The PDK used here is IHP SG13G2 with a modified .lib file: the timing, capacitance and power values were changed, while the .lef, .gds and wire RC files are unchanged. All results below are for the modified .lib, and differ from what the original PDK gives.

--- src/rtl/spi_boot_loader_pkg.sv ---
// Shared constants and state encoding for the SPI boot loader.
// SPI READ frame layout, word width and loader FSM states.
package spi_boot_loader_pkg;

  localparam logic [7:0]  SPI_CMD_READ     = 8'h03;
  localparam logic [15:0] EEPROM_BOOT_ADDR = 16'h0000;
  localparam int          SPI_CMD_BITS     = 24;
  localparam int          BOOT_WORD_BITS   = 16;
  localparam int          SHIFT_LEN_W      = 5;

  // Full READ frame shifted out MSB first: command byte then 16-bit address.
  localparam logic [SPI_CMD_BITS-1:0] READ_FRAME = {SPI_CMD_READ, EEPROM_BOOT_ADDR};

  typedef enum logic [2:0] {
    IDLE,
    CMD,
    DATA,
    WRITE,
    DONE
  } loaderState_t;

endpackage

--- src/rtl/spi_boot_loader_shifter.sv ---
// SPI mode-0 bit engine for the boot loader.
// CLK_DIV sysclk cycles per SCLK half-period; each bit is a low phase
// (MOSI valid) followed by a high phase. MISO is captured on the edge that
// raises SCLK. o_lastEdge flags the edge ending the final high phase so the
// caller can chain the next transfer on that same edge. i_hold freezes the
// engine with SCLK low.
module spi_boot_loader_shifter
  import spi_boot_loader_pkg::*;
#(
  parameter int CLK_DIV = 2
) (
  input  logic                    i_clk,
  input  logic                    i_rst,
  input  logic                    i_load,
  input  logic [SHIFT_LEN_W-1:0]  i_len,
  input  logic [SPI_CMD_BITS-1:0] i_txWord,
  input  logic                    i_hold,
  input  logic                    i_miso,
  output logic                    o_sclk,
  output logic                    o_mosi,
  output logic                    o_lastEdge,
  output logic [BOOT_WORD_BITS-1:0] o_rxWord
);

  localparam int DIV_W = (CLK_DIV > 1) ? $clog2(CLK_DIV) : 1;
  localparam logic [DIV_W-1:0] DIV_LAST = DIV_W'(CLK_DIV - 1);

  logic [DIV_W-1:0]          divCnt;
  logic [SHIFT_LEN_W-1:0]    bitsLeft;
  logic                      active;
  logic [SPI_CMD_BITS-1:0]   txShift;
  logic [BOOT_WORD_BITS-1:0] rxShift;
  logic                      phaseEnd;

  assign phaseEnd   = active && !i_hold && (divCnt == DIV_LAST);
  assign o_lastEdge = phaseEnd && o_sclk && (bitsLeft == SHIFT_LEN_W'(1));
  assign o_rxWord   = rxShift;

  // Divider, bit counter and shift registers; a load restarts a transfer.
  always_ff @(posedge i_clk or posedge i_rst) begin
    // NOTE: registers use non-blocking assignments so every branch reads pre-edge values.
    if (i_rst) begin
      divCnt   <= '0;
      bitsLeft <= '0;
      active   <= 1'b0;
      txShift  <= '0;
      rxShift  <= '0;
      o_sclk   <= 1'b0;
      o_mosi   <= 1'b0;
    end else if (i_load) begin
      active   <= 1'b1;
      divCnt   <= '0;
      bitsLeft <= i_len;
      o_mosi   <= i_txWord[SPI_CMD_BITS-1];
      txShift  <= {i_txWord[SPI_CMD_BITS-2:0], 1'b0};
      o_sclk   <= 1'b0;
    end else if (active && !i_hold) begin
      if (phaseEnd) begin
        divCnt <= '0;
        if (!o_sclk) begin
          o_sclk  <= 1'b1;
          rxShift <= {rxShift[BOOT_WORD_BITS-2:0], i_miso};
        end else begin
          o_sclk   <= 1'b0;
          bitsLeft <= bitsLeft - SHIFT_LEN_W'(1);
          if (bitsLeft == SHIFT_LEN_W'(1)) begin
            active <= 1'b0;
            o_mosi <= 1'b0;
          end else begin
            o_mosi  <= txShift[SPI_CMD_BITS-1];
            txShift <= {txShift[SPI_CMD_BITS-2:0], 1'b0};
          end
        end
      end else begin
        divCnt <= divCnt + DIV_W'(1);
      end
    end
  end

endmodule

--- src/rtl/spi_boot_loader.sv ---
// Boot-time image loader: SPI EEPROM (READ 0x03 from 0x0000) -> parallel SRAM.
// Copies LOAD_WORDS 16-bit words to SRAM addresses 0..LOAD_WORDS-1, one
// single-cycle write strobe per word, holding SCLK low during each write.
// Optional feature macro BOOT_LOADER_CHECKSUM_EN adds o_csumOk, high in DONE
// when the mod-2^16 sum of all loaded words is zero.
module spi_boot_loader
  import spi_boot_loader_pkg::*;
#(
  parameter int CLK_DIV    = 2,
  parameter int LOAD_WORDS = 32768
) (
  input  logic        i_clk,
  input  logic        i_rst,
  input  logic        i_start,
  input  logic        i_spiMISO,
  output logic        o_spiMOSI,
  output logic        o_spiCLK,
  output logic        o_spiCSn,
  output logic [15:0] o_memAddr,
  output logic [15:0] o_memData,
  output logic        o_memEn,
  output logic        o_memWr,
  output logic        o_busy,
  output logic        o_done
`ifdef BOOT_LOADER_CHECKSUM_EN
  ,
  output logic        o_csumOk
`endif
);

  generate
    if (LOAD_WORDS < 1 || LOAD_WORDS > 32768) begin : gLoadWordsRange
      $error("spi_boot_loader: LOAD_WORDS must be in 1..32768");
    end
    if (CLK_DIV < 1) begin : gClkDivRange
      $error("spi_boot_loader: CLK_DIV must be >= 1");
    end
  endgenerate

  localparam logic [15:0] LAST_WORD = 16'(LOAD_WORDS - 1);

  loaderState_t            state;
  logic [15:0]             wordCnt;
  logic                    startOk;
  logic                    shLoad;
  logic [SHIFT_LEN_W-1:0]  shLen;
  logic [SPI_CMD_BITS-1:0] shTx;
  logic                    shLast;
  logic [BOOT_WORD_BITS-1:0] rxWord;

  assign startOk = i_start && (state == IDLE || state == DONE);

  spi_boot_loader_shifter #(
    .CLK_DIV (CLK_DIV)
  ) uShifter (
    .i_clk      (i_clk),
    .i_rst      (i_rst),
    .i_load     (shLoad),
    .i_len      (shLen),
    .i_txWord   (shTx),
    .i_hold     (state == WRITE),
    .i_miso     (i_spiMISO),
    .o_sclk     (o_spiCLK),
    .o_mosi     (o_spiMOSI),
    .o_lastEdge (shLast),
    .o_rxWord   (rxWord)
  );

  // Shifter load requests, issued on the same edge as the FSM transition.
  always_comb begin
    // NOTE: defaults first so every path assigns every output (no inferred latch).
    shLoad = 1'b0;
    shLen  = SHIFT_LEN_W'(BOOT_WORD_BITS);
    shTx   = '0;
    if (startOk) begin
      shLoad = 1'b1;
      shLen  = SHIFT_LEN_W'(SPI_CMD_BITS);
      shTx   = READ_FRAME;
    end else if (state == CMD && shLast) begin
      shLoad = 1'b1;
    end else if (state == WRITE && wordCnt != LAST_WORD) begin
      shLoad = 1'b1;
    end
  end

`ifdef BOOT_LOADER_CHECKSUM_EN
  logic [15:0] csum;
  logic [15:0] csumNext;
  assign csumNext = csum + o_memData;
`endif

  // Loader FSM with word counter and registered SRAM/SPI control outputs.
  always_ff @(posedge i_clk or posedge i_rst) begin
    if (i_rst) begin
      state     <= IDLE;
      wordCnt   <= '0;
      o_spiCSn  <= 1'b1;
      o_memAddr <= '0;
      o_memData <= '0;
      o_memEn   <= 1'b0;
      o_memWr   <= 1'b0;
      o_busy    <= 1'b0;
      o_done    <= 1'b0;
`ifdef BOOT_LOADER_CHECKSUM_EN
      csum      <= '0;
      o_csumOk  <= 1'b0;
`endif
    end else begin
      o_memEn <= 1'b0;
      o_memWr <= 1'b0;
      unique case (state)
        IDLE, DONE: begin
          if (i_start) begin
            state    <= CMD;
            wordCnt  <= '0;
            o_spiCSn <= 1'b0;
            o_busy   <= 1'b1;
            o_done   <= 1'b0;
`ifdef BOOT_LOADER_CHECKSUM_EN
            csum     <= '0;
            o_csumOk <= 1'b0;
`endif
          end
        end
        CMD: begin
          if (shLast) state <= DATA;
        end
        DATA: begin
          if (shLast) begin
            state     <= WRITE;
            o_memEn   <= 1'b1;
            o_memWr   <= 1'b1;
            o_memData <= rxWord;
            o_memAddr <= wordCnt;
          end
        end
        WRITE: begin
`ifdef BOOT_LOADER_CHECKSUM_EN
          csum <= csumNext;
`endif
          if (wordCnt == LAST_WORD) begin
            state    <= DONE;
            o_spiCSn <= 1'b1;
            o_busy   <= 1'b0;
            o_done   <= 1'b1;
`ifdef BOOT_LOADER_CHECKSUM_EN
            o_csumOk <= (csumNext == 16'h0000);
`endif
          end else begin
            state   <= DATA;
            wordCnt <= wordCnt + 16'd1;
          end
        end
        default: state <= IDLE;
      endcase
    end
  end

endmodule

--- config.mk ---
export PLATFORM = ihp-sg13g2
export DESIGN_NAME = spi_boot_loader
export DESIGN_NICKNAME = d
export VERILOG_FILES = /design/src/rtl/spi_boot_loader_pkg.sv /design/src/rtl/spi_boot_loader_shifter.sv /design/src/rtl/spi_boot_loader.sv
export SDC_FILE = /design/constraint.sdc
export NUM_CORES = 1
export LEC_CHECK = 0
export CORE_MARGIN = 18
export CORE_UTILIZATION = 30
export DETAILED_ROUTE_END_ITERATION = 12
export DONT_BUFFER_PORTS = 1
export HOLD_SLACK_MARGIN = 0.03
export LIB_FILES = /design/modified/sg13g2_stdcell_typ_1p20V_25C.lib
export PLACE_DENSITY_LB_ADDON = 0.25
export SYNTH_ARGS = -nofsm -noshare
export SYNTH_HDL_FRONTEND = slang
export SYNTH_SLANG_ARGS = --single-unit
--- constraint.sdc ---
create_clock -name i_clk -period 2.1 [get_ports i_clk]
set_clock_uncertainty 0.15 [all_clocks]
set_input_delay 0.105 -clock i_clk [delete_from_list [all_inputs] [get_ports i_clk]]
set_output_delay 0.105 -clock i_clk [all_outputs]
set_load 0.01 [all_outputs]
--- ihp-sg13g2_excerpts/config.mk ---
# Excerpt of ihp-sg13g2/config.mk
# The design's config.mk overrides what is set with ?=.
export DONT_USE_CELLS += \
sg13g2_lgcp_1 \
sg13g2_sighold \
sg13g2_slgcp_1 \
sg13g2_dfrbp_2
export CORE_MARGIN ?= 17.5
export PLACE_DENSITY ?= 0.65
export MIN_ROUTING_LAYER    ?= Metal2
export MAX_ROUTING_LAYER    ?= Metal5
--- ihp-sg13g2_excerpts/tech.lef ---
# Excerpt of ihp-sg13g2/lef/sg13g2_tech.lef
LAYER Metal1
  TYPE ROUTING ;
  DIRECTION HORIZONTAL ;
  PITCH 0.42 ;
  WIDTH 0.16 ;
END Metal1
LAYER Metal2
  TYPE ROUTING ;
  DIRECTION VERTICAL ;
  PITCH 0.48 ;
  WIDTH 0.20 ;
END Metal2
LAYER Metal3
  TYPE ROUTING ;
  DIRECTION HORIZONTAL ;
  PITCH 0.42 ;
  WIDTH 0.20 ;
END Metal3
LAYER Metal4
  TYPE ROUTING ;
  DIRECTION VERTICAL ;
  PITCH 0.48 ;
  WIDTH 0.20 ;
END Metal4
LAYER Metal5
  TYPE ROUTING ;
  DIRECTION HORIZONTAL ;
  PITCH 0.42 ;
  WIDTH 0.20 ;
END Metal5
# Excerpt of ihp-sg13g2/lef/sg13g2_stdcell.lef
SITE CoreSite
  CLASS CORE ;
  SIZE 0.48 BY 3.78 ;
END CoreSite
--- ihp-sg13g2_excerpts/setRC.tcl ---
# Excerpt of ihp-sg13g2/setRC.tcl
# Resistance in kohm and capacitance in pF, per um of wire. Final timing uses extracted values instead.
set_layer_rc -layer Metal2 -resistance 2.53519E-03 -capacitance 1.69121E-04
set_layer_rc -layer Metal3 -resistance 1.54329E-03 -capacitance 1.82832E-04
set_layer_rc -layer Metal4 -resistance 6.31424E-04 -capacitance 1.66454E-04
set_layer_rc -layer Metal5 -resistance 6.84051E-04 -capacitance 8.57431E-05
set_wire_rc -signal -resistance 2.07259E-03 -capacitance 1.73072E-04
set_wire_rc -clock -resistance 2.48603E-03 -capacitance 1.44812E-04
--- ihp-sg13g2_excerpts/modified/cells.lib ---
/* Modified .lib (not the original IHP SG13G2 values) */
/* Excerpt of the modified library that the flow read. Cells: for some kinds of gate, the type with
   the most instances after synthesis (run 1). It also covers part of the worst setup path after
   layout (run 1). Some of that path's arcs have their delay table, with only the index points near
   the path's slews and loads. Of an arc's conditions, only those that set its delay on the path are
   kept. The other tables are samples, cut to their first index points. Other cells, attributes and
   tables are omitted. */
/* /design/modified/sg13g2_stdcell_typ_1p20V_25C.lib (modified) */
library (sg13g2_stdcell_typ_1p20V_25C) {
  delay_model : table_lookup;
  capacitive_load_unit (1,pf);
  leakage_power_unit : "1pW";
  time_unit : "1ns";
  voltage_unit : "1V";
  nom_voltage : 1.2;
  power_lut_template (POWER_7x7ds1) {
    variable_1 : input_transition_time;
    variable_2 : total_output_net_capacitance;
  }
  lu_table_template (TIMING_DELAY_7x7ds1) {
    variable_1 : input_net_transition;
    variable_2 : total_output_net_capacitance;
  }
  power_lut_template (passive_POWER_7x1ds1) {
    variable_1 : input_transition_time;
  }
  cell (sg13g2_a21oi_1) {
    area : 9.072;
    cell_leakage_power : 117.911;
    pin (Y) {
      direction : "output";
      function : "!((A1*A2)+B1)";
      timing () {
        related_pin : "A1";
        timing_sense : negative_unate;
        timing_type : combinational;
        cell_rise (TIMING_DELAY_7x7ds1) {
          index_1 ("0.0186, 0.0966, 0.174");
          index_2 ("0.001, 0.0234");
          values ( \
            "0.0422192, 0.160833", \
            "0.065383, 0.190046", \
            "0.0780629, 0.214607" \
          );
        }
      }
    }
    pin (A1) {
      direction : "input";
      capacitance : 0.00253169;
    }
    pin (A2) {
      direction : "input";
      capacitance : 0.00256157;
    }
    pin (B1) {
      direction : "input";
      capacitance : 0.00241776;
    }
  }
  cell (sg13g2_and2_1) {
    area : 9.072;
    cell_leakage_power : 149.995;
    pin (X) {
      direction : "output";
      function : "(A*B)";
    }
    pin (A) {
      direction : "input";
      capacitance : 0.00246628;
    }
    pin (B) {
      direction : "input";
      capacitance : 0.00246004;
    }
  }
  cell (sg13g2_and3_1) {
    area : 12.7008;
    pin (X) {
      direction : "output";
      function : "(A*B*C)";
      timing () {
        related_pin : "C";
        timing_sense : positive_unate;
        timing_type : combinational;
        cell_rise (TIMING_DELAY_7x7ds1) {
          index_1 ("0.0966, 0.174, 0.3294");
          index_2 ("0.001, 0.0234");
          values ( \
            "0.1716, 0.270414", \
            "0.198613, 0.299322", \
            "0.239824, 0.344418" \
          );
        }
      }
    }
    pin (A) {
      direction : "input";
      capacitance : 0.00245965;
    }
    pin (B) {
      direction : "input";
      capacitance : 0.00243898;
    }
    pin (C) {
      direction : "input";
      capacitance : 0.00244681;
    }
  }
  cell (sg13g2_buf_1) {
    area : 7.2576;
    cell_leakage_power : 82.7377;
    pin (X) {
      direction : "output";
      function : "A";
      timing () {
        related_pin : "A";
        timing_sense : positive_unate;
        timing_type : combinational;
        cell_fall (TIMING_DELAY_7x7ds1) {
          index_1 ("0.0186, 0.0966, 0.174, 0.3294");
          index_2 ("0.001, 0.0234, 0.039, 0.0648");
          values ( \
            "0.0748316, 0.153205, 0.202739, 0.284239", \
            "0.121383, 0.201833, 0.251461, 0.333025", \
            "0.149698, 0.232119, 0.281901, 0.363683", \
            "0.18847, 0.276316, 0.325964, 0.407837" \
          );
        }
      }
    }
    pin (A) {
      direction : "input";
      capacitance : 0.00203705;
    }
  }
  cell (sg13g2_dfrbpq_1) {
    area : 48.9888;
    cell_leakage_power : 408.413;
    pin (Q) {
      direction : "output";
      function : "IQ";
      timing () {
        related_pin : "CLK";
        timing_sense : non_unate;
        timing_type : rising_edge;
        cell_rise (TIMING_DELAY_7x7ds1) {
          index_1 ("0.0186, 0.0966, 0.174");
          index_2 ("0.0234, 0.039");
          values ( \
            "0.194969, 0.233087", \
            "0.228538, 0.266758", \
            "0.25102, 0.28923" \
          );
        }
      }
    }
    pin (CLK) {
      direction : "input";
      capacitance : 0.00218805;
      internal_power () {
        rise_power (passive_POWER_7x1ds1) {
          index_1 ("0.0186, 0.0966, 0.174");
          values ( \
            "0.0127038, 0.0122596, 0.0122899" \
          );
        }
      }
    }
    pin (D) {
      direction : "input";
      capacitance : 0.0011215;
    }
    pin (RESET_B) {
      direction : "input";
      capacitance : 0.00401846;
    }
    ff (IQ,IQN) {
      clear : "RESET_B'";
      clocked_on : "CLK";
      next_state : "D";
    }
  }
  cell (sg13g2_inv_1) {
    area : 5.4432;
    cell_leakage_power : 55.4428;
    pin (Y) {
      direction : "output";
      function : "!(A)";
      timing () {
        related_pin : "A";
        timing_sense : negative_unate;
        timing_type : combinational;
        cell_rise (TIMING_DELAY_7x7ds1) {
          index_1 ("0.0186, 0.0966");
          index_2 ("0.001, 0.0234");
          values ( \
            "0.0197421, 0.081501", \
            "0.0382401, 0.122284" \
          );
        }
      }
    }
    pin (A) {
      direction : "input";
      capacitance : 0.00220794;
    }
  }
  cell (sg13g2_mux2_1) {
    area : 18.144;
    cell_leakage_power : 167.511;
    pin (X) {
      direction : "output";
      function : "(!S*A0)+(S*A1)";
      timing () {
        related_pin : "A0";
        timing_sense : positive_unate;
        timing_type : combinational;
        cell_rise (TIMING_DELAY_7x7ds1) {
          index_1 ("0.0186, 0.0966, 0.174");
          index_2 ("0.001, 0.0234");
          values ( \
            "0.126753, 0.240055", \
            "0.18373, 0.297566", \
            "0.222503, 0.337772" \
          );
        }
      }
      internal_power () {
        related_pin : "S";
        rise_power (POWER_7x7ds1) {
          index_1 ("0.0186, 0.0966");
          index_2 ("0.001, 0.0234, 0.039");
          values ( \
            "0.0116183, 0.0121054, 0.0121406", \
            "0.0115014, 0.0119638, 0.0120386" \
          );
        }
      }
    }
    pin (A0) {
      direction : "input";
      capacitance : 0.00250249;
    }
    pin (A1) {
      direction : "input";
      capacitance : 0.00259615;
    }
    pin (S) {
      direction : "input";
      capacitance : 0.00454528;
    }
  }
  cell (sg13g2_nand2_1) {
    area : 7.2576;
    cell_leakage_power : 46.31;
    pin (Y) {
      direction : "output";
      function : "!(A*B)";
      timing () {
        related_pin : "B";
        timing_sense : negative_unate;
        timing_type : combinational;
        cell_rise (TIMING_DELAY_7x7ds1) {
          index_1 ("0.0186, 0.0966, 0.174");
          index_2 ("0.001, 0.0234");
          values ( \
            "0.0280678, 0.0956512", \
            "0.0553708, 0.141481", \
            "0.0698942, 0.178186" \
          );
        }
      }
      internal_power () {
        related_pin : "B";
        rise_power (POWER_7x7ds1) {
          index_1 ("0.0186, 0.0966, 0.174");
          index_2 ("0.001, 0.0234");
          values ( \
            "0.00205242, 0.00220766", \
            "0.00189191, 0.00206443", \
            "0.00201432, 0.00199954" \
          );
        }
      }
    }
    pin (A) {
      direction : "input";
      capacitance : 0.00242418;
    }
    pin (B) {
      direction : "input";
      capacitance : 0.00250162;
    }
  }
  cell (sg13g2_nor2_1) {
    area : 7.2576;
    cell_leakage_power : 50.5833;
    pin (Y) {
      direction : "output";
      function : "!(A+B)";
      timing () {
        related_pin : "A";
        timing_sense : negative_unate;
        timing_type : combinational;
        cell_rise (TIMING_DELAY_7x7ds1) {
          index_1 ("0.0186, 0.0966, 0.174");
          index_2 ("0.001, 0.0234, 0.039");
          values ( \
            "0.0436258, 0.179834, 0.273204", \
            "0.068235, 0.212202, 0.305886", \
            "0.0816067, 0.240444, 0.335323" \
          );
        }
      }
    }
    pin (A) {
      direction : "input";
      capacitance : 0.00252376;
    }
    pin (B) {
      direction : "input";
      capacitance : 0.00242282;
    }
  }
  cell (sg13g2_o21ai_1) {
    area : 9.072;
    cell_leakage_power : 143.103;
    pin (Y) {
      direction : "output";
      function : "!((A1+A2)*B1)";
      timing () {
        related_pin : "B1";
        timing_sense : negative_unate;
        timing_type : combinational;
        when : "(!A1 * A2)";
        cell_fall (TIMING_DELAY_7x7ds1) {
          index_1 ("0.0186, 0.0966, 0.174");
          index_2 ("0.001, 0.0234");
          values ( \
            "0.0287005, 0.117896", \
            "0.0482396, 0.155011", \
            "0.0586151, 0.186739" \
          );
        }
      }
    }
    pin (A1) {
      direction : "input";
      capacitance : 0.00279839;
    }
    pin (A2) {
      direction : "input";
      capacitance : 0.0027727;
    }
    pin (B1) {
      direction : "input";
      capacitance : 0.00266399;
    }
  }
  cell (sg13g2_or2_1) {
    area : 9.072;
    cell_leakage_power : 129.831;
    pin (X) {
      direction : "output";
      function : "(A+B)";
    }
    pin (A) {
      direction : "input";
      capacitance : 0.0021725;
    }
    pin (B) {
      direction : "input";
      capacitance : 0.00202147;
    }
  }
  cell (sg13g2_or3_1) {
    area : 12.7008;
    pin (X) {
      direction : "output";
      function : "(A+B+C)";
      timing () {
        related_pin : "C";
        timing_sense : positive_unate;
        timing_type : combinational;
        cell_fall (TIMING_DELAY_7x7ds1) {
          index_1 ("0.0966, 0.174");
          index_2 ("0.0234, 0.039");
          values ( \
            "0.251344, 0.295546", \
            "0.27961, 0.324359" \
          );
        }
      }
    }
    pin (A) {
      direction : "input";
      capacitance : 0.00228292;
    }
    pin (B) {
      direction : "input";
      capacitance : 0.00222431;
    }
    pin (C) {
      direction : "input";
      capacitance : 0.00211471;
    }
  }
  cell (sg13g2_xnor2_1) {
    area : 14.5152;
    cell_leakage_power : 186.976;
    pin (Y) {
      direction : "output";
      function : "!(A^B)";
      timing () {
        related_pin : "A";
        timing_sense : non_unate;
        timing_type : combinational;
        cell_rise (TIMING_DELAY_7x7ds1) {
          index_1 ("0.0186, 0.0966");
          index_2 ("0.001, 0.0234");
          values ( \
            "0.069627, 0.238611", \
            "0.10488, 0.279786" \
          );
        }
      }
    }
    pin (A) {
      direction : "input";
      capacitance : 0.00494718;
    }
    pin (B) {
      direction : "input";
      capacitance : 0.00447771;
    }
  }
}
The following results are with the modified .lib, not the original.
======== Word-level counts from Yosys, hierarchy flattened ========
Index checks and enable logic that the tools add are counted.
operators by class
  shift-type cells ........................ 0
  equality and inequality tests ........... 13
  div/mod/pow operators ................... 0
  order comparisons ....................... 0
  mux-type cells .......................... 47
  bitwise operators ....................... 2
  $add $sub $neg .......................... 3
  reductions and logical operators ........ 25
  $mul .................................... 0
operator list
  operator                                                                 count
  24-bit 2-to-1 mux                                                        5
  16-bit 2-to-1 mux                                                        2
  16-bit one-hot mux with 2 select lines                                   1
  1-bit 2-to-1 mux                                                         26
  5-bit 2-to-1 mux                                                         4
  18-bit 2-to-1 mux                                                        1
  16-bit by 1-bit adder with 16-bit output, second input constant          1
  16-bit by 15-bit equality test with 1-bit output, second input constant  1
  16-bit by 15-bit != test with 1-bit output, second input constant        1
  3-bit 2-to-1 mux                                                         4
  2-bit != test, second input constant                                     6
  3-bit one-hot mux with 4 select lines                                    1
  3-bit AND reduction                                                      4
  4-bit AND reduction                                                      3
  2-bit nonzero test                                                       5
  1-bit logical AND                                                        7
  3-bit by 2-bit equality test with 1-bit output, second input constant    2
  5-bit by 1-bit equality test with 1-bit output, second input constant    1
  5-bit by 1-bit subtractor with 5-bit output, second input constant       1
  4-bit 2-to-1 mux                                                         1
  1-bit one-hot mux with 2 select lines                                    2
  2-bit AND reduction                                                      2
  3-bit by 1-bit equality test with 1-bit output, second input constant    1
  3-bit equality test, second input constant                               1
  6 further kinds                                                          7
storage, ports and cells
  bits of input ports ..................... 4
  memory bits (writable) .................. 0
  logic and storage cells ................. 105
  memories ................................ 0
  bits in read-only memories .............. 0
  flip-flop bits (word level) ............. 104
  latch bits .............................. 0
  output and inout port bits .............. 39

======== Logic depth before layout (Yosys ltp) ========
Gate-level depths: netlist (run 1).
  depth in word-level cells ............... 11
  mapped depth ............................ 8
  mapped depth without buffers ............ 5

======== Cells and area by module ========
A second synthesis (run 1) with hierarchy kept.
unflattened totals
  cells, all modules ...................... 502
  area total of the unflattened synthesis .. 9127.3 um2
by module, submodules not included
  module                   seq. area each (um2)  area each (um2)  instances  cells each
  spi_boot_loader          2694.4                4762.7           1          237
  spi_boot_loader_shifter  2351.5                4364.6           1          265

======== Least setup slack after synthesis (run 1) ========
No wires, ideal clock.
  kind .................................... flip-flop to flip-flop
  start point ............................. register state[0]
  end point ............................... register uShifter.rxShift[0], in the netlist uShifter.o_rxWord[0]
  path slack .............................. 0.515 ns
  arrival time ............................ 1.322 ns
  clock period less this slack ............ 1.585 ns
  setup time .............................. 0.113 ns
  data required time ...................... 1.837 ns
  cell stages (with the launch flop) ...... 8
  path buffers ............................ 3
  cell sequence ........................... dfrbpq_1 -> nor2_1 -> and2_1 -> buf_1 -> or4_1 -> buf_2 -> buf_4 -> mux2_1
between the ends
  cells in the longest elaborated chain, start to end .. 11
  elaborated cells between the ends (all ways) .. 18
  classes of those cells .................. 3 x eq/ne; 3 x mux; 1 x bitwise; 11 x reduce/logical
ends and longest elaborated chain
  item                                            RTL line                                                      source
  from (decl)                                     spi_boot_loader.sv:42                                         loaderState_t state;
  from (signal assigned)                          spi_boot_loader.sv:95                                         state <= IDLE;
  from (signal assigned)                          spi_boot_loader.sv:114                                        state <= CMD;
  from (signal assigned)                          spi_boot_loader.sv:126                                        if (shLast) state <= DATA;
  3-bit by 2-bit equality test with 1-bit output  spi_boot_loader.sv:61, spi_boot_loader.sv:81
  1-bit zero test                                 spi_boot_loader_shifter.sv:35, spi_boot_loader_shifter.sv:57
  1-bit logical AND                               spi_boot_loader_shifter.sv:35, spi_boot_loader_shifter.sv:57
  1-bit logical AND                               spi_boot_loader_shifter.sv:35                                 assign phaseEnd = active && !i_hold && (divCnt == DIV_LAST);
  1-bit logical AND (2 in series)                 spi_boot_loader_shifter.sv:36                                 assign o_lastEdge = phaseEnd && o_sclk && (bitsLeft == SHIFT_LEN_W'(1));
  1-bit logical AND                               spi_boot_loader.sv:79                                         end else if (state == CMD && shLast) begin
  1-bit 2-to-1 mux                                spi_boot_loader.sv:79
  1-bit 2-to-1 mux                                spi_boot_loader.sv:75                                         if (startOk) begin
  1-bit NOT (no source line)                      -
  4-bit AND reduction (no source line) (*)        -
  to (signal assigned)                            spi_boot_loader_shifter.sv:62                                 rxShift <= {rxShift[BOOT_WORD_BITS-2:0], i_miso};
  to (decl)                                       spi_boot_loader_shifter.sv:32                                 logic [BOOT_WORD_BITS-1:0] rxShift;
Every way passes the cells marked *; elsewhere a longest branch is shown, timed or not.
A chain may end at the register's enable or synchronous reset.

======== Worst setup path after layout (run 1) ========
  start point ............................. register uShifter.o_sclk
  end point ............................... register o_memAddr[12]
between the ends
  cells in the longest elaborated chain, start to end .. 3
ends and longest elaborated chain
  item                                  RTL line                       source
  from (decl)                           spi_boot_loader_shifter.sv:19  output logic o_sclk,
  from (signal assigned)                spi_boot_loader_shifter.sv:48  o_sclk <= 1'b0;
  from (signal assigned)                spi_boot_loader_shifter.sv:56  o_sclk <= 1'b0;
  from (signal assigned)                spi_boot_loader_shifter.sv:61  o_sclk <= 1'b1;
  1-bit logical AND (2 in series)       spi_boot_loader_shifter.sv:36
  2-bit AND reduction (no source line)  -
  to (signal assigned)                  spi_boot_loader.sv:134         o_memAddr <= wordCnt;
  to (decl)                             spi_boot_loader.sv:19          output logic [15:0] o_memAddr,
No other way between the ends.

======== Cells and area after synthesis (run 1), for the excerpt's cell types ========
instances and area
  cell type                      count  area of all instances (um2)
  dfrbpq_1                       87     4262.0
  mux2_1                         47     852.8
  nand2_1                        31     225.0
  a21oi_1                        19     172.4
  o21ai_1                        19     172.4
  inv_1                          14     76.2
  nor2_1                         12     87.1
  and2_1                         7      63.5
  buf_1                          7      50.8
  and3_1                         5      63.5
  or2_1                          5      45.4
  xnor2_1                        2      29.0
  or3_1                          2      25.4
  types not in the excerpt (18)  73     818.1
  all cells                      330    6943.5

======== Slew, load and delay along the final worst setup path (run 1) ========
Loads are pin plus wire capacitance. Wire resistance can move a delay away from a plain table lookup.
launch
  kind .................................... flip-flop to flip-flop
  launch clock arrival .................... 0.4189 ns
arc by arc
  cell type  pins      transitions   input wire delay (ns)  slew at the input (ns)  load (pF)  cell delay (ns)  arrival at the output (ns)
  dfrbpq_1   CLK -> Q  rise -> rise  0.0000                 0.0418                  0.0348     0.2327           0.6516
  and3_1     C -> X    rise -> rise  0.0002                 0.1289                  0.0130     0.2362           0.8881
  nand4_1    B -> Y    rise -> fall  0.0001                 0.0902                  0.0068     0.1515           1.0397
  or3_1      C -> X    fall -> fall  0.0001                 0.1287                  0.0312     0.2850           1.3248
  buf_1      A -> X    fall -> fall  0.0005                 0.1345                  0.0421     0.2758           1.6010
  buf_1      A -> X    fall -> fall  0.0010                 0.1927                  0.0199     0.2242           1.8263
  nand2_1    B -> Y    fall -> rise  0.0002                 0.1031                  0.0042     0.0690           1.8955
  o21ai_1    B1 -> Y   rise -> fall  0.0000                 0.0488                  0.0037     0.0476           1.9432
end of the path
  arrival time ............................ 1.9432 ns
  data required time ...................... 2.2650 ns
  path slack .............................. 0.3218 ns

The following results are with the modified .lib, not the original.
==> reports/metrics.csv, run 1 <==
stage,metric,value,unit
logic_synthesis,avgSynthCellArea,21.0,µm²
global_routing,grt_overflow_total,0,
final_layout,drive_above_1_share,8.22,%
global_routing,grt_pass1_vias,2687,
timing,finalHoldViolCount,0,
timing,period_needed,1.78,ns
timing,final-max-slew-violation-count,0,
logic_synthesis,postSynthCellCount,330,
drt,topRoutingLayerUsed,Metal4,
timing,setup_violations,0,
placed_design,dp_hpwl,8570,µm
drt,ant_nets,0,
cts,cts_tree,done,
logic_synthesis,synth_common_cells,"dfrbpq_1, mux2_1, nand2_1",
critical_path,cp.arrival,1.94,ns
power_and_ir_drop,peakVddDrop,8670,µV
status,violations,max-fanout violations,
timing,tns,0,ns
logic_synthesis,synth_nets,334,
drt,via_count,2483,
floorplanning,boundaryPins,43,
final_layout,antenna_cells,0,
cts,cts_root_buffer,buf_8,
final_layout,final_cell_area,7910,µm²
floorplanning,nWellTaps,0,
logic_synthesis,syn_area,6940,µm²
logic_synthesis,synthFlopType,dfrbpq_1,
placed_design,place.gp.congestion,0.473,
drt,wl_metal2,5870,µm
final_layout,fillerInstances,1413,
logic_synthesis,synth_area_leaders,"dfrbpq_1, mux2_1, nand2_1, a21oi_1, o21ai_1",
floorplanning,chipWidth,188,µm
cts,worstSkewPairLatency,0.42,ns
logic_synthesis,yosysUniqueCellTypes,31,
critical_path,worstSetupStartpointType,flop,
final_layout,areaGrowthSynthToFinish,13.8,%
logic_synthesis,yosysMostFrequentCell,dfrbpq_1,
timing,worst_slack,0.322,ns
flow_run,maxCapViolations,0,
timing,fmax,0.562,GHz
critical_path,worstPathMaxFanout,8,
floorplanning,fp.coreArea,22900,µm²
floorplanning,initial_utilization,30.3,%
global_routing,grt_max_degree,17,
logic_synthesis,synth.largest_area_cell,dfrbpq_1,
global_routing,track_usage,4.56,%
global_routing,antenna_found_initial,0,
critical_path,critPathKind,reg -> reg,
floorplanning,die_h,188,µm
drt,viasPerCell,6.59,
logic_synthesis,yosys.area.top_type_share,61.4,%
final_layout,seq_area,4260,µm²
placed_design,dp_slack,0.299,ns
drt,wl_per_cell,30.2,µm
floorplanning,num_rows,40,
status,status,"complete, but fails checks",
logic_synthesis,yosys_register_bits,87,
drt,firstDrtPassIters,6,
cts,cts.sinks,87,
floorplanning,die_area,35400,µm²
critical_path,end_kind,flop,
final_layout,fin_nets,374,
global_routing,grt_first_pass_wirelength,18300,µm
power_and_ir_drop,leakagePower,1.10,µW
placed_design,port_buffers,0,
worst_hold_path,hold_path_class,reg -> reg,
cts,clockBufferDepth,2,
timing,slew_headroom,83.6,%
drt,routed-wl-metal4,202,µm
final_layout,multi_input_area,2440,µm²
cts,cts_made_buffers,17,
drt,first_iter_violations,111,
cts,cts_setup_buffers,0,
timing,drv_fanout,1,
timing,worst_slew_pin_slew,0.410,ns
cts,clkTransAtPathRegs,0.04,ns
cts,htreeDepth,4,
logic_synthesis,ys_seq_area_share,61.4,%
power_and_ir_drop,p_per_area,779,nW/µm²
timing,period_share,84.7,%
placed_design,place_area,7030,µm²
timing,rsz0062_at_grt,no,
critical_path,crit_required,2.27,ns
drt,metal3_wirelength,5300,µm
drt,drcViolationCount,0,
logic_synthesis,yosysWarnings,1,
drt,drt-total-wl,11400,µm
through the flow:
step / util [%] / instances / hold WS [ns] / power (µW)
floorplan: - / 330 / 0.0789 / 3940
global placement: 30.6 / 348 / 0.0893 / 4130
detailed placement: 30.6 / 348 / 0.0944 / 4140
CTS: 34.5 / 377 / 0.118 / 6210
global route: 34.5 / 377 / 0.131 / 6390
finish: 34.5 / 377 / 0.115 / 6160
cell usage in the layout, fill, tap and decap left out, types with 2 or more instances in the layout:
| cell type | synthesis | routed |
|---|---|---|
| nand3_1 | 12 | 12 |
| o21ai_1 | 19 | 19 |
| nand4_1 | 7 | 7 |
| and3_1 | 5 | 5 |
| nand3b_1 | 3 | 3 |
| nand2_1 | 31 | 31 |
| or3_1 | 2 | 2 |
| buf_16 | 0 | 16 |
| dlygate4sd3_1 | 0 | 3 |
| buf_2 | 4 | 12 |
| inv_1 | 14 | 14 |
| nand2b_1 | 9 | 9 |
| xnor2_1 | 2 | 2 |
| nor2b_1 | 3 | 3 |
| dfrbpq_1 | 87 | 87 |
| nor2_1 | 12 | 12 |
| or2_1 | 5 | 5 |
| nor3_1 | 7 | 7 |
| or4_1 | 2 | 2 |
| a21o_1 | 10 | 10 |
| buf_1 | 7 | 30 |
| a21oi_1 | 19 | 19 |
| a22oi_1 | 5 | 5 |
| xor2_1 | 2 | 2 |
| and2_1 | 7 | 7 |
| mux2_1 | 47 | 47 |
final timing paths:
kind / slack (ns) / startpoint / cells after the start / endpoint
setup / recovery: 0.32 / uShifter.o_sclk$_DFFE_PP0P_ / 7 / o_memAddr[12]$_DFFE_PP0P_
hold / removal: 0.12 / uShifter.txShift[21]$_DFFE_PP0P_ / 2 / uShifter.txShift[22]$_DFFE_PP0P_
setup reg to reg: 0.32 / uShifter.o_sclk$_DFFE_PP0P_ / 7 / o_memAddr[12]$_DFFE_PP0P_
hold reg to reg: 0.12 / uShifter.txShift[21]$_DFFE_PP0P_ / 2 / uShifter.txShift[22]$_DFFE_PP0P_
max in group asynchronous: 0.82 / i_rst / 4 / o_memData[6]$_DFFE_PP0P_
min in group asynchronous: 0.32 / i_rst / 2 / state[2]$_DFFE_PP0P_
flip-flops by register name (all words and copies together), names as in the netlist:
signal             flops
uShifter.txShift       7
uShifter.o_rxWord     16
wordCnt               16
o_busy                 1
uShifter.divCnt        1
o_done                 1
o_memWr                1
o_memData             16
state                  3
uShifter.o_sclk        1
o_memAddr             16
o_spiCSn               1
uShifter.bitsLeft      5
uShifter.active        1
uShifter.o_mosi        1
cell type report:
class                           instances  area share (%)
Sequential cell                        87            53.9
Clock buffer                           26            10.5
Inverter                               14           0.964
Multi-Input combinational cell        214            30.9
Timing Repair Buffer                   36            3.72
critical path, stage by stage, from the launching register on:
cell	delay, ns
dfrbpq_1	0.23
and3_1	0.24
nand4_1	0.15
or3_1	0.28
buf_1	0.28
buf_1	0.22
nand2_1	0.07
o21ai_1	0.05
power breakdown:
group	switching [µW]	internal, µW
combinational	365	507
sequential	153	3080
clock	454	1600
logic make-up (layout without fill, tap and decap cells):
group           count (synthesis)  after routing  share of synthesized area (%)
compound gates                 55             55                           7.99
buf+inv                        29             76                           3.45
simple gates                  108            108                           14.1
xor+xnor                        4              4                          0.836
flops                          87             87                           61.4
mux                            47             47                           12.3
per-layer routing:
metal,GRT usage (%),vias to the layer above
Metal1,-,1321
Metal2,10.9,1143
Metal3,7.64,19
Metal5,0,-
Metal4,0.113,0
timing repair:
action                    4_1_cts  5_1_grt
hold endpoints to repair       22        0
resized for setup               0        0
hold buffers                    3        0
Note: power is estimated with default switching activity, not from simulation.
==> inputs of run 2 (changes only) <==
- clock period: 2.1 -> 1.45 ns (I/O delays scaled with it)
The following results are with the modified .lib, not the original.
==> reports/metrics.csv, run 2 (synthesized netlist as in run 1, its figures left out) <==
stage,metric,value,unit,change
timing,fmax,0.671,GHz,+19%
cts,cts.sinks,87,,unchanged
critical_path,critPathKind,reg -> reg,,
cts,clkTransAtPathRegs,0.04,ns,about the same
timing,tns,-0.419,ns,-0.419 ns
placed_design,dp_hpwl,8800,µm,+2.6%
timing,rsz0062_at_grt,yes,,
drt,wl_per_cell,27.0,µm,-10%
final_layout,final_common_cell,dfrbpq_1,,
critical_path,cp.arrival,1.65,ns,-0.29 ns
critical_path,end_kind,flop,,
drt,first_iter_violations,129,,+16%
placed_design,place_area,7500,µm²,+6.7%
timing,worst_slack,-0.0395,ns,-0.361 ns
global_routing,grt_util_metal2,11.4,%,+0.52 points
floorplanning,boundaryPins,43,,unchanged
cts,worstSkewPairLatency,0.42,ns,about the same
final_layout,fillerInstances,1405,,-0.57%
cts,htreeDepth,4,,unchanged
global_routing,grt_overflow_total,0,,unchanged
cts,clockBufferDepth,2,,unchanged
drt,ant_nets,0,,unchanged
final_layout,multi_input_area,2520,µm²,+3.3%
timing,period_needed,1.49,ns,-0.289 ns
worst_hold_path,hold_path_class,reg -> reg,,
final_layout,drive_above_1_share,17.7,%,+9.5 points
timing,worst_slew_pin_slew,0.268,ns,-0.143 ns
final_layout,areaGrowthSynthToFinish,26.1,%,
global_routing,metal3_usage,7.67,%,+0.029 points
global_routing,top_usage_layer,Metal2,,
global_routing,antenna_found_initial,0,,unchanged
floorplanning,initial_utilization,30.3,%,unchanged
critical_path,worstPathMaxFanout,7,,-1
final_layout,mostFrequentLayoutCells,"dfrbpq_1, buf_1, mux2_1, nand2_1, buf_2",,
timing,final-max-slew-violation-count,0,,unchanged
floorplanning,fp.coreArea,22900,µm²,unchanged
status,status,"complete, but fails checks",,
floorplanning,nWellTaps,0,,unchanged
final_layout,seq_area,4270,µm²,about the same
drt,firstDrtPassIters,4,,-2
placed_design,port_buffers,0,,unchanged
global_routing,grt_pass1_vias,2836,,+5.5%
global_routing,grt_first_pass_wirelength,18900,µm,+3.1%
final_layout,final_util,38.2,%,+3.7 points
timing,period_share,103,%,+18 points
flow_run,maxCapViolations,0,,unchanged
floorplanning,chipWidth,188,µm,unchanged
final_layout,antenna_cells,0,,unchanged
drt,drcViolationCount,0,,unchanged
final_layout,final_cell_area,8750,µm²,+11%
power_and_ir_drop,peakVddDrop,7560,µV,-13%
global_routing,gr-usage-metal4,0.0503,%,-0.063 points
drt,via_count,2697,,+8.6%
final_layout,fin_nets,432,,+16%
cts,cts_root_buffer,buf_8,,
global_routing,track_usage,4.67,%,+0.11 points
floorplanning,num_rows,40,,unchanged
power_and_ir_drop,power,9450,µW,+53%
placed_design,dp_slack,-0.111,ns,-0.410 ns
drt,viasPerCell,6.12,,-7.1%
timing,setup_violations,26,,+26
power_and_ir_drop,leakagePower,1.04,µW,-5.4%
floorplanning,die_area,35400,µm²,unchanged
critical_path,worstSetupStartpointType,flop,,
placed_design,place.gp.congestion,0.474,,about the same
cts,cts_made_buffers,17,,unchanged
status,violations,"max-fanout violations, negative setup slack",,
floorplanning,die_h,188,µm,unchanged
timing,drv_fanout,1,,unchanged
drt,drt-total-wl,11900,µm,+4.8%
timing,finalHoldViolCount,0,,unchanged
cts,cts_tree,done,,
timing,slew_headroom,89.3,%,+5.7 points
power_and_ir_drop,p_per_area,1080,nW/µm²,+39%
critical_path,crit_required,1.61,ns,-0.66 ns
global_routing,grt_max_degree,17,,unchanged
-- run 2: critical path, cell delays in order, from the launching register on --
cell and delay (ns):
dfrbpq_1 0.16, and3_1 0.17, nand4_1 0.16, or3_2 0.33
buf_2 0.19, mux2_1 0.23
-- run 2: routing by layer --
| metal | routed length, µm | vias to the layer above |
|---|---|---|
| Metal3 | 5450 | 61 |
| Metal4 | 306 | 0 |
| Metal2 | 6160 | 1200 |
| Metal1 | - | 1436 |
| Metal5 | 0 | - |
-- run 2: layout make-up --
type	count	area share, %
Multi-Input combinational cell	214	28.8
Inverter	14	0.912
Sequential cell	87	48.7
Timing Repair Buffer	94	11.6
Clock buffer	32	9.99
-- run 2: path summary, 6_finish.rpt --
kind / startpoint / cells after the start / to / slack, ns
worst min-delay path: uShifter.txShift[19]$_DFFE_PP0P_ / 2 / uShifter.txShift[20]$_DFFE_PP0P_ / 0.11
worst min register to register: uShifter.txShift[19]$_DFFE_PP0P_ / 2 / uShifter.txShift[20]$_DFFE_PP0P_ / 0.11
max in group asynchronous: i_rst / 4 / o_memData[3]$_DFFE_PP0P_ / 0.37
worst max-delay path: uShifter.o_sclk$_DFFE_PP0P_ / 5 / o_memAddr[13]$_DFFE_PP0P_ / -0.04
min in group asynchronous: i_rst / 3 / uShifter.o_rxWord[1]$_DFFE_PP0P_ / 0.38
worst max register to register: uShifter.o_sclk$_DFFE_PP0P_ / 5 / o_memAddr[13]$_DFFE_PP0P_ / -0.04
-- run 2: power by group --
part	total (µW)	switching [µW]	internal [µW]
clock	3060	681	2380
combinational	1770	665	1100
sequential	4620	164	4460
total	9450	1510	7940
-- run 2: stage by stage --
step / cells / hold WS (ns)
CTS: 436 / -0.380
global placement: 396 / 0.0590
finish: 441 / 0.112
detailed placement: 396 / 0.0584
floorplan: 330 / 0.0464
global route: 441 / 0.119
-- run 2: timing repair --
| action | in CTS | in global routing |
|---|---|---|
| setup buffers | 6 | 5 |
| endpoints found under the setup margin | 55 | 70 |
| pin swaps | 10 | 19 |
| gates resized for setup | 31 | 14 |
| hold buffers | 3 | 1 |
| endpoints found under the hold margin | 66 | 11 |
| cloned | 0 | 0 |
==> inputs of run 3 (changes only) <==
- PLACE_DENSITY_LB_ADDON: 0.25 -> default
- clock period: 1.45 -> 1.7 ns (I/O delays scaled with it)
The following results are with the modified .lib, not the original.
==> reports/metrics.csv, run 3 (synthesized netlist as in run 1, its figures left out) <==
stage,metric,value,unit,change
cts,clockBufferDepth,2,,unchanged
placed_design,port_buffers,0,,unchanged
critical_path,cp.arrival,1.74,ns,+0.09 ns
global_routing,grt_overflow_total,0,,unchanged
drt,via_count,2544,,-5.7%
floorplanning,die_h,188,µm,unchanged
global_routing,grt_max_degree,17,,unchanged
cts,cts_tree,done,,
timing,fmax,0.631,GHz,-6.0%
final_layout,drive_above_1_share,10.7,%,-7.0 points
timing,tns,0,ns,+0.419 ns
placed_design,place.gp.congestion,0.470,,-0.89%
placed_design,place_area,7220,µm²,-3.8%
final_layout,final_common_cell,dfrbpq_1,,
floorplanning,die_area,35400,µm²,unchanged
timing,drv_fanout,1,,unchanged
worst_hold_path,holdPathStages,2,,unchanged
critical_path,crit_required,1.85,ns,+0.24 ns
cts,cts_root_buffer,buf_8,,
power_and_ir_drop,p_per_area,953,nW/µm²,-12%
timing,period_share,93.2,%,-9.5 points
drt,first_iter_violations,152,,+18%
status,violations,max-fanout violations,,
flow_run,maxCapViolations,0,,unchanged
global_routing,grt_pass1_vias,2748,,-3.1%
cts,clkTransAtPathRegs,0.04,ns,about the same
timing,period_needed,1.58,ns,+0.0954 ns
floorplanning,chipWidth,188,µm,unchanged
global_routing,grt_first_pass_wirelength,18300,µm,-2.8%
final_layout,antenna_cells,0,,unchanged
power_and_ir_drop,leakagePower,1.08,µW,+3.7%
floorplanning,boundaryPins,43,,unchanged
final_layout,fin_nets,391,,-9.5%
global_routing,track_usage,4.53,%,-0.14 points
critical_path,worstPathMaxFanout,8,,+1
cts,worstSkewPairLatency,0.42,ns,about the same
final_layout,areaGrowthSynthToFinish,17.2,%,
placed_design,dp_hpwl,8330,µm,-5.3%
timing,finalHoldViolCount,0,,unchanged
cts,htreeDepth,4,,unchanged
drt,firstDrtPassIters,5,,+1
timing,worst_slew_pin_slew,0.320,ns,+0.0520 ns
floorplanning,fp.coreArea,22900,µm²,unchanged
global_routing,antenna_found_initial,0,,unchanged
floorplanning,initial_utilization,30.3,%,unchanged
critical_path,worstSetupStartpointType,flop,,
timing,slew_headroom,87.3,%,-2.1 points
drt,drt-total-wl,11100,µm,-6.4%
critical_path,end_kind,flop,,
floorplanning,nWellTaps,0,,unchanged
final_layout,final_cell_area,8140,µm²,-7.0%
critical_path,critPathKind,reg -> reg,,
drt,wl_per_cell,28.3,µm,+4.8%
cts,cts_made_buffers,17,,unchanged
critical_path,r2r_cells,6,,+1
drt,ant_nets,0,,unchanged
power_and_ir_drop,peakVddDrop,7760,µV,+2.6%
timing,final-max-slew-violation-count,0,,unchanged
final_layout,mostFrequentLayoutCells,"dfrbpq_1, mux2_1, buf_1, nand2_1",,
status,status,"complete, but fails checks",,
drt,viasPerCell,6.46,,+5.6%
worst_hold_path,hold_path_class,reg -> reg,,
cts,cts.sinks,87,,unchanged
floorplanning,num_rows,40,,unchanged
final_layout,fillerInstances,1428,,+1.6%
timing,setup_violations,0,,-100%
drt,drcViolationCount,0,,unchanged
-- run 3: area by class of cell --
type / instances / area [µm²] / share of cell area, %
Sequential cell: 87 / 4260 / 52.4
Multi-Input combinational cell: 214 / 2440 / 30.0
Clock buffer: 26 / 831 / 10.2
Timing Repair Buffer: 53 / 524 / 6.44
Inverter: 14 / 76.2 / 0.936
-- run 3: where the power goes --
part	total [µW]	internal, µW	switching, µW
sequential	3980	3800	175
combinational	1240	760	480
clock	2540	1980	561
total	7760	6540	1220
-- run 3: stage by stage --
step	worst slack (ns)	hold WS [ns]	util, %	total power [µW]	cells
6_report	0.115	0.113	35.5	7760	394
5_1_grt	-0.0153	0.129	35.5	8050	394
4_1_cts	0.0111	0.114	35.3	7810	391
3_5_place_dp	0.0242	0.0733	31.5	5260	362
3_3_place_gp	0.0508	0.0736	31.5	5230	362
2_1_floorplan	0.115	0.0589	-	4870	330
-- run 3: worst max-delay path: stages, from the launching register on --
cell,delay (ns)
dfrbpq_1,0.20
and3_1,0.21
nand4_1,0.14
or3_2,0.34
buf_8,0.19
buf_1,0.15
o21ai_1,0.09
-- run 3: final timing paths --
kind	startpoint	slack, ns	endpoint
max in group asynchronous	i_rst	0.51	wordCnt[9]$_DFFE_PP0P_
worst min register to register	uShifter.txShift[18]$_DFFE_PP0P_	0.11	uShifter.txShift[19]$_DFFE_PP0P_
min in group asynchronous	i_rst	0.27	o_busy$_DFFE_PP0P_
worst max register to register	uShifter.o_sclk$_DFFE_PP0P_	0.12	o_memAddr[4]$_DFFE_PP0P_
worst max-delay path	uShifter.o_sclk$_DFFE_PP0P_	0.12	o_memAddr[4]$_DFFE_PP0P_
worst min-delay path	uShifter.txShift[18]$_DFFE_PP0P_	0.11	uShifter.txShift[19]$_DFFE_PP0P_
-- run 3: routing by layer --
layer   wire [µm]  GRT usage [%]
Metal2       6060           11.2
Metal3       4980           7.33
Metal4        112         0.0628
Metal5          0              0
-- run 3: repair_timing --
item                                   CTS  global route
setup endpoints to repair                0            56
setup buffers                            0             3
endpoints found under the hold margin   37             0
hold buffers                             3             0
resized for setup                        0             4
